<file path="config.mk">
export PLATFORM = ihp-sg13g2
export DESIGN_NAME = keypad_scanner_flat
export DESIGN_NICKNAME = d
export VERILOG_FILES = /design/src/rtl/keypad_pkg.sv /design/src/rtl/keypad_scanner_if.sv /design/src/rtl/key_debounce_counter.sv /design/src/rtl/keypad_scanner.sv /design/src/flat_wrapper.sv
export SDC_FILE = /design/constraint.sdc
export NUM_CORES = 1
export LEC_CHECK = 0
export ABC_AREA = 1
export BUFFER_PORTS_ARGS = -buffer_cell sg13g2_buf_2
export CAP_MARGIN = 40
export CORE_ASPECT_RATIO = 1.25
export CORE_MARGIN = 35
export CORE_UTILIZATION = 35
export DETAILED_ROUTE_END_ITERATION = 16
export PLACE_DENSITY = 0.64
export SETUP_SLACK_MARGIN = 0.02
export SYNTH_ARGS = -nofsm -noshare
export SYNTH_HDL_FRONTEND = slang
export SYNTH_HIERARCHICAL = 1
export SYNTH_SLANG_ARGS = --single-unit
</file>
<file path="constraint.sdc">
create_clock -name clk -period 1.8 [get_ports clk]
set_input_delay 0.54 -clock clk [delete_from_list [all_inputs] [get_ports clk]]
set_output_delay 0.54 -clock clk [all_outputs]
set_load 0.1 [all_outputs]
</file>
<file path="src/rtl/keypad_pkg.sv">
// Shared types and helpers for the matrix keypad scanner.
// State encoding, constant-width math and the row priority encoder live here.
package keypad_pkg;

   typedef enum logic [1:0] {
      SCAN,
      DEB_PRESS,
      HELD,
      DEB_RELEASE
   } kp_state_e;

   function automatic int unsigned clog2(input int unsigned v);
      int unsigned r;
      r = 0;
      while ((64'(1) << r) < 64'(v)) r++;
      return r;
   endfunction

   // Lowest set bit wins, so several closed rows in one column resolve to the lowest row.
   function automatic int unsigned lowest_set(input logic [31:0] v);
      int unsigned r;
      logic found;
      r = 0;
      found = 1'b0;
      for (int unsigned i = 0; i < 32; i++) begin
         if (v[i] && !found) begin
            r = i;
            found = 1'b1;
         end
      end
      return r;
   endfunction

endpackage

</file>
<file path="src/rtl/keypad_scanner_if.sv">
// Keypad-side and consumer-side signals of the scanner, grouped as one bundle.
// master = scanner, slave = keypad model plus consuming controller.
interface keypad_scanner_if
   import keypad_pkg::*;
#(
   parameter int unsigned ROWS = 4,
   parameter int unsigned COLS = 4
) ();

   localparam int unsigned CODE_W = clog2(ROWS * COLS);

   logic [ROWS-1:0]   row;
   logic [COLS-1:0]   col;
   logic [CODE_W-1:0] key_code;
   logic              key_valid;
   logic              key_ready;
   logic              overrun;
   logic              busy;

   modport master (
      input  row, key_ready,
      output col, key_code, key_valid, overrun, busy
   );

   modport slave (
      output row, key_ready,
      input  col, key_code, key_valid, overrun, busy
   );

endinterface

</file>
<file path="src/rtl/key_debounce_counter.sv">
// Compare-and-count block: counts consecutive edges where sample equals the reference
// pattern; 'last' flags the edge whose increment reaches TERMINAL.
module key_debounce_counter #(
   parameter int unsigned W        = 4,
   parameter int unsigned CW       = 3,
   parameter int unsigned TERMINAL = 4
) (
   input  logic         clk,
   input  logic         rst,
   input  logic         clear,
   input  logic         start,
   input  logic         enable,
   input  logic [W-1:0] sample,
   input  logic [W-1:0] ref_pat,
   output logic         match,
   output logic         last
);

   localparam logic [CW-1:0] TERM_M1 = CW'(TERMINAL - 1);
   localparam logic [CW-1:0] CNT_MAX = '1;

   logic [CW-1:0] count;

   assign match = (sample == ref_pat);
   assign last  = enable && match && (count >= TERM_M1);

   always_ff @(posedge clk) begin
      if (rst || clear) begin
         count <= '0;
      end else if (start) begin
         count <= CW'(1);
      end else if (enable && match && (count != CNT_MAX)) begin
         count <= count + CW'(1);
      end
   end

endmodule

</file>
<file path="src/rtl/keypad_scanner.sv">
// Clocked matrix-keypad scanner: one-hot column strobe, press/release debounce,
// binary key code over a valid/ready handshake with overrun reporting.
module keypad_scanner
   import keypad_pkg::*;
#(
   parameter int unsigned ROWS            = 4,
   parameter int unsigned COLS            = 4,
   parameter int unsigned SCAN_HOLD       = 2,
   parameter int unsigned DEBOUNCE_CYCLES = 4
) (
   input  logic             clk,
   input  logic             rst,
   keypad_scanner_if.master bus
);

   localparam int unsigned CODE_W  = clog2(ROWS * COLS);
   localparam int unsigned CIW     = clog2(COLS);
   localparam int unsigned CNT_TOP = (SCAN_HOLD > DEBOUNCE_CYCLES) ? SCAN_HOLD : DEBOUNCE_CYCLES;
   localparam int unsigned CW      = clog2(CNT_TOP + 1);

   localparam logic [CW-1:0]  HOLD_LAST = CW'(SCAN_HOLD - 1);
   localparam logic [CIW-1:0] COL_LAST  = CIW'(COLS - 1);

   kp_state_e         state, state_n;
   logic [CIW-1:0]    col_idx;
   logic [CW-1:0]     hold_cnt;
   logic [ROWS-1:0]   row_snap;
   logic [ROWS-1:0]   acc_rows;
   logic [ROWS-1:0]   dc_ref;
   logic [CODE_W-1:0] key_code;
   logic [CODE_W-1:0] code_new;
   logic              key_valid;
   logic              overrun;
   logic              accept;
   logic              dc_start, dc_clear, dc_en, dc_match, dc_last;
   logic              col_adv, hold_rst, hold_inc;

   assign bus.col       = COLS'(1) << col_idx;
   assign bus.key_code  = key_code;
   assign bus.key_valid = key_valid;
   assign bus.overrun   = overrun;
   assign bus.busy      = (state != SCAN);

   // One counter serves both phases: press compares against the snapshot, release against zero.
   assign dc_ref = (state == DEB_PRESS) ? row_snap : '0;

   key_debounce_counter #(
      .W        (ROWS),
      .CW       (CW),
      .TERMINAL (DEBOUNCE_CYCLES)
   ) u_deb (
      .clk     (clk),
      .rst     (rst),
      .clear   (dc_clear),
      .start   (dc_start),
      .enable  (dc_en),
      .sample  (bus.row),
      .ref_pat (dc_ref),
      .match   (dc_match),
      .last    (dc_last)
   );

   // On the detect edge the snapshot is not yet registered, so take the live rows.
   assign acc_rows = (state == SCAN) ? bus.row : row_snap;
   assign code_new = CODE_W'(lowest_set(32'(acc_rows)) * COLS + 32'(col_idx));

   always_ff @(posedge clk) begin
      if (rst) state <= SCAN;
      else     state <= state_n;
   end

   always_comb begin
      state_n  = state;
      accept   = 1'b0;
      dc_start = 1'b0;
      dc_clear = 1'b0;
      dc_en    = 1'b0;
      col_adv  = 1'b0;
      hold_rst = 1'b0;
      hold_inc = 1'b0;
      case (state)
         SCAN: begin
            if (bus.row != '0) begin
               dc_start = 1'b1;
               if (DEBOUNCE_CYCLES <= 1) begin
                  accept   = 1'b1;
                  dc_clear = 1'b1;
                  state_n  = HELD;
               end else begin
                  state_n = DEB_PRESS;
               end
            end else if (hold_cnt >= HOLD_LAST) begin
               col_adv  = 1'b1;
               hold_rst = 1'b1;
            end else begin
               hold_inc = 1'b1;
            end
         end
         DEB_PRESS: begin
            dc_en = 1'b1;
            if (!dc_match) begin
               dc_clear = 1'b1;
               hold_rst = 1'b1;
               state_n  = SCAN;
            end else if (dc_last) begin
               accept   = 1'b1;
               dc_clear = 1'b1;
               state_n  = HELD;
            end
         end
         HELD: begin
            if (bus.row == '0) begin
               dc_start = 1'b1;
               if (DEBOUNCE_CYCLES <= 1) begin
                  dc_clear = 1'b1;
                  col_adv  = 1'b1;
                  hold_rst = 1'b1;
                  state_n  = SCAN;
               end else begin
                  state_n = DEB_RELEASE;
               end
            end
         end
         DEB_RELEASE: begin
            dc_en = 1'b1;
            if (!dc_match) begin
               dc_clear = 1'b1;
               state_n  = HELD;
            end else if (dc_last) begin
               dc_clear = 1'b1;
               col_adv  = 1'b1;
               hold_rst = 1'b1;
               state_n  = SCAN;
            end
         end
         default: state_n = SCAN;
      endcase
   end

   always_ff @(posedge clk) begin
      if (rst) begin
         col_idx   <= '0;
         hold_cnt  <= '0;
         row_snap  <= '0;
         key_code  <= '0;
         key_valid <= 1'b0;
         overrun   <= 1'b0;
      end else begin
         overrun <= 1'b0;
         if (state == SCAN && bus.row != '0) row_snap <= bus.row;
         if (col_adv) col_idx <= (col_idx == COL_LAST) ? '0 : col_idx + CIW'(1);
         if (hold_rst)      hold_cnt <= '0;
         else if (hold_inc) hold_cnt <= hold_cnt + CW'(1);
         // A same-edge handshake frees the slot, so the new key loads instead of overrunning.
         if (accept) begin
            if (!key_valid || bus.key_ready) begin
               key_code  <= code_new;
               key_valid <= 1'b1;
            end else begin
               overrun <= 1'b1;
            end
         end else if (key_valid && bus.key_ready) begin
            key_valid <= 1'b0;
         end
      end
   end

endmodule

</file>
<file path="src/flat_wrapper.sv">
// flat-port wrapper written by rule: the top's interface ports become plain ports
module keypad_scanner_flat import keypad_pkg::*;
#(
   parameter int unsigned ROWS            = 4,
   parameter int unsigned COLS            = 4,
   parameter int unsigned SCAN_HOLD       = 2,
   parameter int unsigned DEBOUNCE_CYCLES = 4
)
  (clk, rst, bus_row, bus_key_ready, bus_col, bus_key_code, bus_key_valid, bus_overrun, bus_busy);
  keypad_scanner_if #(.ROWS(ROWS), .COLS(COLS)) bus_i ();
  input  logic clk;
  input  logic rst;
  input wire logic [$bits(bus_i.row)-1:0] bus_row;
  input wire logic [$bits(bus_i.key_ready)-1:0] bus_key_ready;
  output wire logic [$bits(bus_i.col)-1:0] bus_col;
  output wire logic [$bits(bus_i.key_code)-1:0] bus_key_code;
  output wire logic [$bits(bus_i.key_valid)-1:0] bus_key_valid;
  output wire logic [$bits(bus_i.overrun)-1:0] bus_overrun;
  output wire logic [$bits(bus_i.busy)-1:0] bus_busy;
  assign bus_i.row = bus_row;
  assign bus_i.key_ready = bus_key_ready;
  assign bus_col = bus_i.col;
  assign bus_key_code = bus_i.key_code;
  assign bus_key_valid = bus_i.key_valid;
  assign bus_overrun = bus_i.overrun;
  assign bus_busy = bus_i.busy;
  keypad_scanner #(.ROWS(ROWS), .COLS(COLS), .SCAN_HOLD(SCAN_HOLD), .DEBOUNCE_CYCLES(DEBOUNCE_CYCLES)) u_core (.clk(clk), .rst(rst), .bus(bus_i));
endmodule
</file>
---- After elaboration in Yosys (flattened, before gate mapping) ----
Index checks and enable logic that the tools add are counted.
storage, ports and cells
  register bits after elaboration ......... 20
  bits in latches ......................... 0
  bits in writable memories ............... 0
  ROM bits ................................ 0
  input port bits ......................... 7
  output and inout port bits .............. 11
  logic and storage cells ................. 94
  memories kept ........................... 0
operators by class
  add/sub/neg operators ................... 4
  $mul .................................... 0
  div/mod/pow operators ................... 0
  order comparisons ....................... 2
  equal/unequal tests ..................... 11
  shift-type cells ........................ 1
  mux-type cells .......................... 39
  bitwise gates (word level) .............. 1
  reduce and logical (&&, ||, !) cells .... 27
operators with widths
  kind                 count
  $mux 1               24
  $mux 2               9
  $ne 3x3->1 const B   3
  $logic_and 1x1->1    8
  $mux 4               2
  $pmux 2 s4           1
  $reduce_or 2->1      4
  $add 3x1->3 const B  2
  $eq 2x2->1 const B   3
  $reduce_bool 2->1    3
  $add 4x2->4          1
  $eq 4x4->1           1
  $logic_not 1->1      4
  $logic_not 4->1      1
  $ne 2x2->1 const B   2
  $pmux 1 s2           2
  $reduce_and 2->1     2
  $reduce_and 4->1     1
  $reduce_bool 4->1    1
  $shl 1x2->4 const A  1
  $ge 3x1->1 const B   1
  $ge 3x2->1 const B   1
  $pmux 1 s3           1
  $add 2x1->2 const B  1
  5 further kinds      6

---- Logic depth before layout (Yosys ltp) ----
Gate-level depths: netlist (run 1).
  word-level depth ........................ 13
  gate-level depth with buffers ........... 18
  depth with buffers taken out ............ 17

---- Cells and area by module ----
Netlist (run 1), hierarchy kept.
by module, submodules not included
  module                times used  cells an instance  area an instance (um^2)  seq. area each (um^2)
  keypad_scanner        1           121                1703.7                   832.8
  key_debounce_counter  1           30                 395.5                    147.0

---- Least setup slack after synthesis (run 1) ----
No wires, ideal clock.
  kind .................................... input-to-reg
  start ................................... in bus_row[2]
  end ..................................... reg u_core.key_code[3], in the netlist u_core/bus.key_code[3]
  setup time .............................. 0.126 ns
  arrival ................................. 1.542 ns
  data required time ...................... 1.674 ns
  path slack .............................. 0.132 ns
  stages on the path ...................... 14
  path buffers ............................ 1
  cell sequence ........................... xnor2_1 -> nand2_1 -> nor2_2 -> nand2_2 -> nor2_2 -> nand2_2 -> a21oi_1 -> inv_1 -> nor2_2 -> nand3_1 -> buf_4 -> inv_4 -> nand3_1 -> a21oi_1
on the way
  cells in the longest elaborated chain, start to end .. 7
  elaborated cells on any way between the ends .. 15
  classes of those cells .................. 1 x add/sub; 1 x eq/ne; 7 x mux; 6 x reduce/logical
ends and longest elaborated chain
  element                            line                        RTL
  start, declared                    flat_wrapper.sv:13          input wire logic [$bits(bus_i.row)-1:0] bus_row;
  $eq 4x4->1                         key_debounce_counter.sv:24  assign match = (sample == ref_pat);
  via u_core.dc_match                keypad_scanner.sv:35        logic dc_start, dc_clear, dc_en, dc_match, dc_last;
  $logic_and 1x1->1 (2 in series)    key_debounce_counter.sv:25  assign last = enable && match && (count >= TERM_M1);
  via u_core.dc_last                 keypad_scanner.sv:35
  $mux 1                             keypad_scanner.sv:105       end else if (dc_last) begin
  $mux 1                             n/a
  $mux 1                             keypad_scanner.sv:81        case (state)
  $reduce_and 2->1 (no source line)  n/a
  end signal, assigned               keypad_scanner.sv:157       key_code <= code_new;
  end, declared                      keypad_scanner.sv:30        logic [CODE_W-1:0] key_code;
The timed path passes the listed nets, and every way through them passes these cells.
A chain may end at the register's enable or synchronous reset.

---- Final worst setup path (run 1) ----
  start ................................... reg u_core.state[0]
  end ..................................... reg u_core.key_code[2], in the netlist u_core/bus.key_code[2]
on the way
  elaborated cells on any way between the ends .. 27
  classes of those cells .................. 1 x add/sub; 3 x eq/ne; 12 x mux; 11 x reduce/logical
RTL lines
  element                            line                        RTL
  start, declared                    keypad_scanner.sv:24        kp_state_e state, state_n;
  start signal, assigned             keypad_scanner.sv:69        else state <= state_n;
  $eq 2x1->1                         keypad_scanner.sv:45        assign dc_ref = (state == DEB_PRESS) ? row_snap : '0;
  $mux 4                             keypad_scanner.sv:45
  via u_core.dc_ref[2]               keypad_scanner.sv:29        logic [ROWS-1:0] dc_ref;
  $eq 4x4->1                         key_debounce_counter.sv:24
  via u_core.dc_match                keypad_scanner.sv:35
  $logic_and 1x1->1 (2 in series)    key_debounce_counter.sv:25
  via u_core.dc_last                 keypad_scanner.sv:35
  $mux 1                             keypad_scanner.sv:105
  $mux 1                             n/a
  $mux 1                             keypad_scanner.sv:81
  $reduce_and 2->1 (no source line)  n/a
The timed path passes the listed nets, and every way through them passes these cells.

==> metrics.csv, run 1 <==
stage,metric,value,unit
yosys,Synth area leaders,"dfrbpq_1, nand2_1, a21oi_1",
global_routing,initial antenna violation count,0,
yosys,"area leader, netlist",dfrbpq_1,
worst_setup_path,slowest CP cell,dfrbpq_2,
cts,H-tree depth,2,
sta,period utilization,0.887,
cts,CTS tree,built,
sta,Worst Skew,0.00468,ns
worst_setup_path,Critical Path RT,1.86,ns
worst_setup_path,Setup crit end,u_core/bus.key_code[2],
pwr,Worst VDD drop,0.00275,V
worst_setup_path,Reg-to-Reg End,u_core/bus.key_code[2],
yosys,syn avg cell area,13.9,sq um
worst_setup_path,instance count on the critical path,18,
yosys,cell count after synthesis,151,
global_routing,Tot GR Track Use,0.0235,
finish,Antenna Cells,0,
worst_setup_path,nature of the critical path startpoint,flip-flop,
worst_setup_path,crit path max fanout,7,
sta,Final Setup Violations,0,
place,input/output buffers,17,
pwr,final total power,896,uW
die,Site Rows,22,
min_path,Hold Crit Class,flip-flop to flip-flop,
die,Die W,139,microns
sta,max-slew violations,0,
die,Initial Util,0.365,
yosys,synthesis warning total,5,
die,full die area,0.0218,sq mm
sta,endpoints failing hold,0,
finish,# nets final,207,
sta,Slew headroom,0.911,
place,routability cong.,0.483,
global_routing,grt total ovfl,0,
finish,share of post-route cells with drive strength above 1,0.247,
global_routing,first-pass GRT wire length,5.57,mm
drt,DRT Pass-1 Iters,2,
worst_setup_path,r2r startpoint,u_core/state[0],
cts,Clock Sinks,20,
sta,maximum clock rate,0.626,GHz
cts,cts bufs inserted,5,
drt,routed vias/inst,4.86,
yosys,most frequent cell after synthesis,nand2_1,
cts,Longest Clk Path Bufs,2,
sta,post-route setup TNS,0,ns
pwr,Leak Pwr,207,nW
yosys,synth cell count leaders,"nand2_1, dfrbpq_1, inv_1, nor2_1, a21oi_1",
cts,hold buffers post-CTS,0,
worst_setup_path,crit-path most repeated cell,nor2_2,
worst_setup_path,CP Buf/Inv Count,4,
drt,via count,962,
worst_setup_path,Setup CP Type,flip-flop to flip-flop,
sta,final worst path period need,1.60,ns
die,die height,157,microns
cts,Root Buffer,buf_4,
yosys,area share of the largest cell type after synthesis,0.467,
worst_setup_path,worst stage delay on the critical path,0.20,ns
sta,worst slew pin tran,0.224,ns
worst_setup_path,Setup crit start,u_core/state[0],
place,DP HPWL,2.88,mm
worst_setup_path,worst path cell trace,"inv_4, nor2_2, inv_2, nor2_1, xnor2_1, nand2_1, nor2_2, nand2_2, nor2_2, nand2_2, a21oi_1, inv_2, nor2_2, nand3_1, buf_4, nor2_2, nand2_1, a21oi_1",
worst_setup_path,CP top delay family,simple AND/OR/NAND/NOR gates,
pwr,Pwr per Cell Area,355,mW/mm^2
drt,post-route ant nets,0,
finish,Fillers,376,
drt,DRC,0,
yosys,number of synthesized register bits,20,
finish,area grow syn2layout,20.2,%
die,Boundary Pins,18,
die,core area,0.00575,sq mm
worst_setup_path,R2R setup slack,0.20,ns
worst_setup_path,Reg2Reg Depth,18,
yosys,Cell variety after synth,21,
run,Max Cap Violations,0,
worst_setup_path,critical path arrival,1.66,ns
sta,RSZ-0062 raised after global routing,no,
yosys,most common flop cell mapped by yosys,dfrbpq_1,
drt,drt initial violations,24,
cts,Clock transition at path regs,0.04,ns
global_routing,vias in the first global route,948,
drt,total routed wirelength,3.49,mm
drt,post-DR wirelength/cell,17.6,microns
yosys,register area share after synthesis,0.467,
run_status,outcome,"complete, no violations",
die,Well-Tap Cells,0,
worst_setup_path,CP Capture Type,flip-flop,
yosys,synthesized cell area,0.00210,sq mm
global_routing,largest net degree at the start of global routing,9,
sta,max-fanout violation count,0,
cts,clock latency at the later pin of the worst-skew pair,0.19,ns
==> per-stage QoR <==
step / hold slack [ns] / cell area [sq um] / util / std cells / worst slack [ns]
finish: 0.276 / 2520 / 0.439 / 198 / 0.203
global placement: 0.268 / 2420 / 0.421 / 191 / 0.0308
detailed placement: 0.268 / 2420 / 0.421 / 191 / 0.0217
global route: 0.290 / 2520 / 0.439 / 198 / 0.0174
floorplan: 0.257 / 2230 / - / 169 / 0.132
CTS: 0.279 / 2490 / 0.434 / 196 / 0.109
==> worst reg2reg max path, stage delays in order, from the launching register on <==
cell      delay (ns)
dfrbpq_2        0.20
inv_4           0.03
nor2_2          0.06
inv_2           0.06
nor2_1          0.07
xnor2_1         0.10
nand2_1         0.08
nor2_2          0.08
nand2_2         0.07
nor2_2          0.08
nand2_2         0.05
a21oi_1         0.09
inv_2           0.05
nor2_2          0.08
nand3_1         0.09
buf_4           0.11
nor2_2          0.05
nand2_1         0.05
a21oi_1         0.07
==> worst min-delay path by stage <==
stage                             from            endpoint  slack (ns)  cells past startpoint
finish              u_core/hold_cnt[2]  u_core/hold_cnt[2]        0.28                      1
global route        u_core/hold_cnt[1]  u_core/hold_cnt[1]        0.29                      1
CTS                 u_core/hold_cnt[1]  u_core/hold_cnt[1]        0.28                      1
detailed placement  u_core/hold_cnt[1]  u_core/hold_cnt[1]        0.27                      1
floorplan           u_core/hold_cnt[1]  u_core/hold_cnt[1]        0.26                      1
global placement    u_core/hold_cnt[1]  u_core/hold_cnt[1]        0.27                      1
==> cells in the final DEF (no fill, tap or decap), types with 5 or more instances in the layout <==
cell       n
xnor2_1    5
a21oi_1   16
nand2_2    8
buf_2     17
nor2b_1    7
tiehi     20
nand2_1   27
buf_4      6
nor2_1    16
nor2_2     9
buf_1      8
inv_1     15
dfrbpq_1  19
==> power by group <==
group	internal (mW)	total (mW)	switching [mW]
Combinational	0.0281	0.0803	0.0522
Clock	0.102	0.198	0.0955
Sequential	0.614	0.618	0.00459
Total	0.744	0.896	0.152
==> layer usage <==
| layer | global-route usage | vias to the layer above | wire, microns |
|---|---|---|---|
| Metal2 | 0.0640 | 401 | 2100 |
| Metal3 | 0.0335 | 4 | 1380 |
| Metal1 | - | 557 | - |
| Metal5 | 0 | - | 0 |
| Metal4 | 0 | 0 | 13 |
==> state kept, by name, summed over array words and instances (netlist names) <==
name                  flops
u_core/u_deb/count        3
u_core/bus.overrun        1
u_core/hold_cnt           3
u_core/row_snap           4
u_core/bus.key_valid      1
u_core/state              2
u_core/col_idx            2
u_core/bus.key_code       4
==> final cells by class <==
class	count	area (sq um)	share of cell area
sequential	20	982	0.389
multi-input combinational	107	969	0.384
timing repair buffer	26	227	0.0899
tie	20	145	0.0575
inverter	20	129	0.0510
clock buffer	5	72.6	0.0288
==> timing repair <==
item | in CTS | in global routing
setup endpoints to repair | 0 | 6
resized for setup | 0 | 6
hold endpoints to repair | 0 | 0
setup buffers | 0 | 2
==> cell families after synthesis <==
kind of cell,count (synthesis),synth area share
DFF,20,0.467
and+or+nand+nor,83,0.340
other,2,0.00691
xor gates and xnor gates,5,0.0346
AOI/OAI and AO/OA,19,0.0821
buffers and inverters,22,0.0700
(Power assumes the default switching activity.)
==> run 2: changes to the inputs <==
- ABC_AREA: 1 -> default
==> metrics.csv, run 2 <==
stage,metric,value,unit,change
die,Boundary Pins,18,,unchanged
worst_setup_path,crit path max fanout,7,,unchanged
sta,period utilization,0.884,,-0.00333
yosys,synth cell count leaders,"dfrbpq_1, nor2_1, a21oi_1",,
sta,maximum clock rate,0.629,GHz,+0.38%
drt,DRC,0,,unchanged
global_routing,Tot GR Track Use,0.0241,,+0.000637
sta,final worst path period need,1.59,ns,-0.00600 ns
finish,# nets final,180,,-13%
global_routing,first-pass GRT wire length,5.69,mm,+2.1%
place,routability cong.,0.463,,-4.1%
pwr,Leak Pwr,189,nW,-9.1%
sta,max-slew violations,0,,unchanged
cts,Setup Buffers After CTS,0,,unchanged
place,DP HPWL,3.11,mm,+8.1%
global_routing,largest net degree at the start of global routing,9,,unchanged
sta,endpoints failing hold,0,,unchanged
yosys,syn avg cell area,16.4,sq um,+18%
sta,Slew headroom,0.888,,-0.0233
worst_setup_path,slowest CP cell,and4_1,,
global_routing,vias in the first global route,898,,-5.3%
worst_setup_path,worst stage delay on the critical path,0.22,ns,+0.02 ns
place,Placed Area,0.00233,sq mm,-3.7%
yosys,synthesized cell area,0.00202,sq mm,-3.6%
sta,worst slew pin tran,0.282,ns,+0.0584 ns
worst_setup_path,crit-path most repeated cell,buf_1,,
finish,Antenna Cells,0,,unchanged
sta,post-route setup TNS,0,ns,unchanged
worst_setup_path,worst path cell trace,"buf_2, xor2_1, nor4_2, buf_1, buf_1, and4_1, inv_1, and3_1, nor3_1",,
drt,Metal4 routed wirelength,41,microns,+220%
drt,via count,926,,-3.7%
yosys,Cell variety after synth,30,,+43%
cts,CTS tree,built,,
finish,Regs by FF count,"u_core/bus.key_code (4), u_core/row_snap (4)",,
sta,RSZ-0062 raised after global routing,no,,
yosys,cell count after synthesis,123,,-19%
worst_setup_path,CP Capture Type,flip-flop,,
die,Initial Util,0.377,,+0.0113
finish,area grow syn2layout,18.8,%,
drt,drt initial violations,47,,+96%
drt,wire length on Metal2,2.32,mm,+10%
pwr,Worst VDD drop,0.00196,V,-29%
worst_setup_path,Setup CP Type,input port to flip-flop,,
cts,cts bufs inserted,5,,unchanged
die,Site Rows,21,,-4.5%
global_routing,initial antenna violation count,0,,unchanged
sta,final setup margin,0.209,ns,+0.00600 ns
yosys,register area share after synthesis,0.484,,+0.0176
place,input/output buffers,17,,unchanged
finish,Fillers,360,,-4.3%
pwr,final total power,922,uW,+2.8%
drt,routed vias/inst,5.42,,+11%
yosys,most frequent cell after synthesis,dfrbpq_1,,
min_path,Hold Crit Class,flip-flop to flip-flop,,
finish,post-layout util,0.447,,+0.00841
drt,DRT Pass-1 Iters,4,,+2
drt,total routed wirelength,3.71,mm,+6.1%
run_status,outcome,"complete, no violations",,
drt,post-DR wirelength/cell,21.7,microns,+23%
die,Die W,138,microns,-0.91%
sta,Final Setup Violations,0,,unchanged
cts,clock latency at the later pin of the worst-skew pair,0.19,ns,about the same
worst_setup_path,CP Buf/Inv Count,4,,unchanged
cts,Clock transition at path regs,0.04,ns,about the same
finish,share of post-route cells with drive strength above 1,0.152,,-0.0954
finish,post-route cell area,0.00240,sq mm,-4.7%
cts,Longest Clk Path Bufs,2,,unchanged
yosys,area share of the largest cell type after synthesis,0.484,,+0.0176
finish,most frequent cells in the layout,"dfrbpq_1, tiehi, buf_2",,
yosys,Synth area leaders,"dfrbpq_1, a21oi_1, and2_1",,
worst_setup_path,Critical Path RT,1.86,ns,about the same
cts,Clock Sinks,20,,unchanged
die,core area,0.00537,sq mm,-6.5%
pwr,Pwr per Cell Area,383,mW/mm^2,+8.0%
place,pre-CTS setup slack,0.0209,ns,-0.000777 ns
sta,Worst Skew,0.00482,ns,+0.000137 ns
die,die height,155,microns,-1.0%
cts,CTS resizes,0,,unchanged
drt,Highest Signal Layer,Metal4,,
cts,H-tree depth,2,,unchanged
drt,post-route ant nets,0,,unchanged
cts,Root Buffer,buf_4,,
run,Max Cap Violations,0,,unchanged
die,full die area,0.0214,sq mm,-1.9%
global_routing,grt total ovfl,0,,unchanged
yosys,number of synthesized register bits,20,,unchanged
worst_setup_path,nature of the critical path startpoint,input port,,
worst_setup_path,CP top delay family,simple AND/OR/NAND/NOR gates,,
yosys,"area leader, netlist",dfrbpq_1,,
finish,Sequential Area,980,sq um,-0.18%
sta,max-fanout violation count,0,,unchanged
die,Well-Tap Cells,0,,unchanged
finish,area of the multi-input gates,931,sq um,-3.9%
yosys,most common flop cell mapped by yosys,dfrbpq_1,,
cts,hold buffers post-CTS,0,,unchanged
drt,WL Metal3,1.34,mm,-2.5%
worst_setup_path,critical path arrival,1.65,ns,about the same
yosys,synthesis warning total,5,,unchanged
[run 2: changes by cell type after synthesis, sizes merged, moves of 3 or more]
| cell | delta |
|---|---|
| xor2 | +4 |
| and2 | +9 |
| and3 | +3 |
| mux2 | +3 |
| nor2 | -13 |
| nor3 | +4 |
| nand2 | -31 |
| a22oi | +6 |
| xnor2 | -4 |
| a21oi | -6 |
| inv | -11 |
[run 2: worst reg2reg max path: stages (launching register included)]
cell	delay, ns
dfrbpq_1	0.18
nor2b_2	0.15
and2_1	0.12
xor2_1	0.08
nor4_2	0.16
buf_1	0.13
buf_1	0.16
and4_1	0.22
inv_1	0.07
and3_1	0.09
nor3_1	0.09
[run 2: worst paths after layout]
path,from,to,slack [ns],depth (start not counted)
worst max-delay path,bus_row[1],u_core/col_idx[0],0.21,9
worst min-delay path,u_core/hold_cnt[1],u_core/hold_cnt[1],0.28,1
worst max register to register,u_core/state[0],u_core/col_idx[0],0.23,10
worst min register to register,u_core/hold_cnt[1],u_core/hold_cnt[1],0.28,1
[run 2: cell type report]
type,count,share of cell area
inverter,9,0.0204
timing repair buffer,27,0.0943
sequential,20,0.408
clock buffer,5,0.0302
tie,20,0.0604
multi-input combinational,90,0.387
[run 2: power by group]
part	switching, mW	internal [mW]
sequential	0.00852	0.615
clock	0.0936	0.102
combinational	0.0696	0.0333
total	0.172	0.750
[run 2: per-layer routing]
metal / vias up / track usage
Metal5: - / 0
Metal4: 0 / 0
Metal3: 12 / 0.0325
Metal2: 393 / 0.0683
Metal1: 521 / -
[run 2: metrics by stage]
step	instances	hold slack, ns
detailed placement	166	0.271
global placement	166	0.271
finish	171	0.278
CTS	171	0.282
global route	171	0.293
floorplan	141	0.259
[run 2: kinds of logic (layout without fill, tap and decap cells)]
group,after synthesis,in the layout,share of synthesized area
flip-flops,20,20,0.484
XOR/XNOR,5,5,0.0359
AO/OA/AOI/OAI,20,20,0.102
buffers and inverters,11,41,0.0502
other,2,20,0.00718
multiplexers,3,3,0.0269
AND/OR/NAND/NOR,62,62,0.293
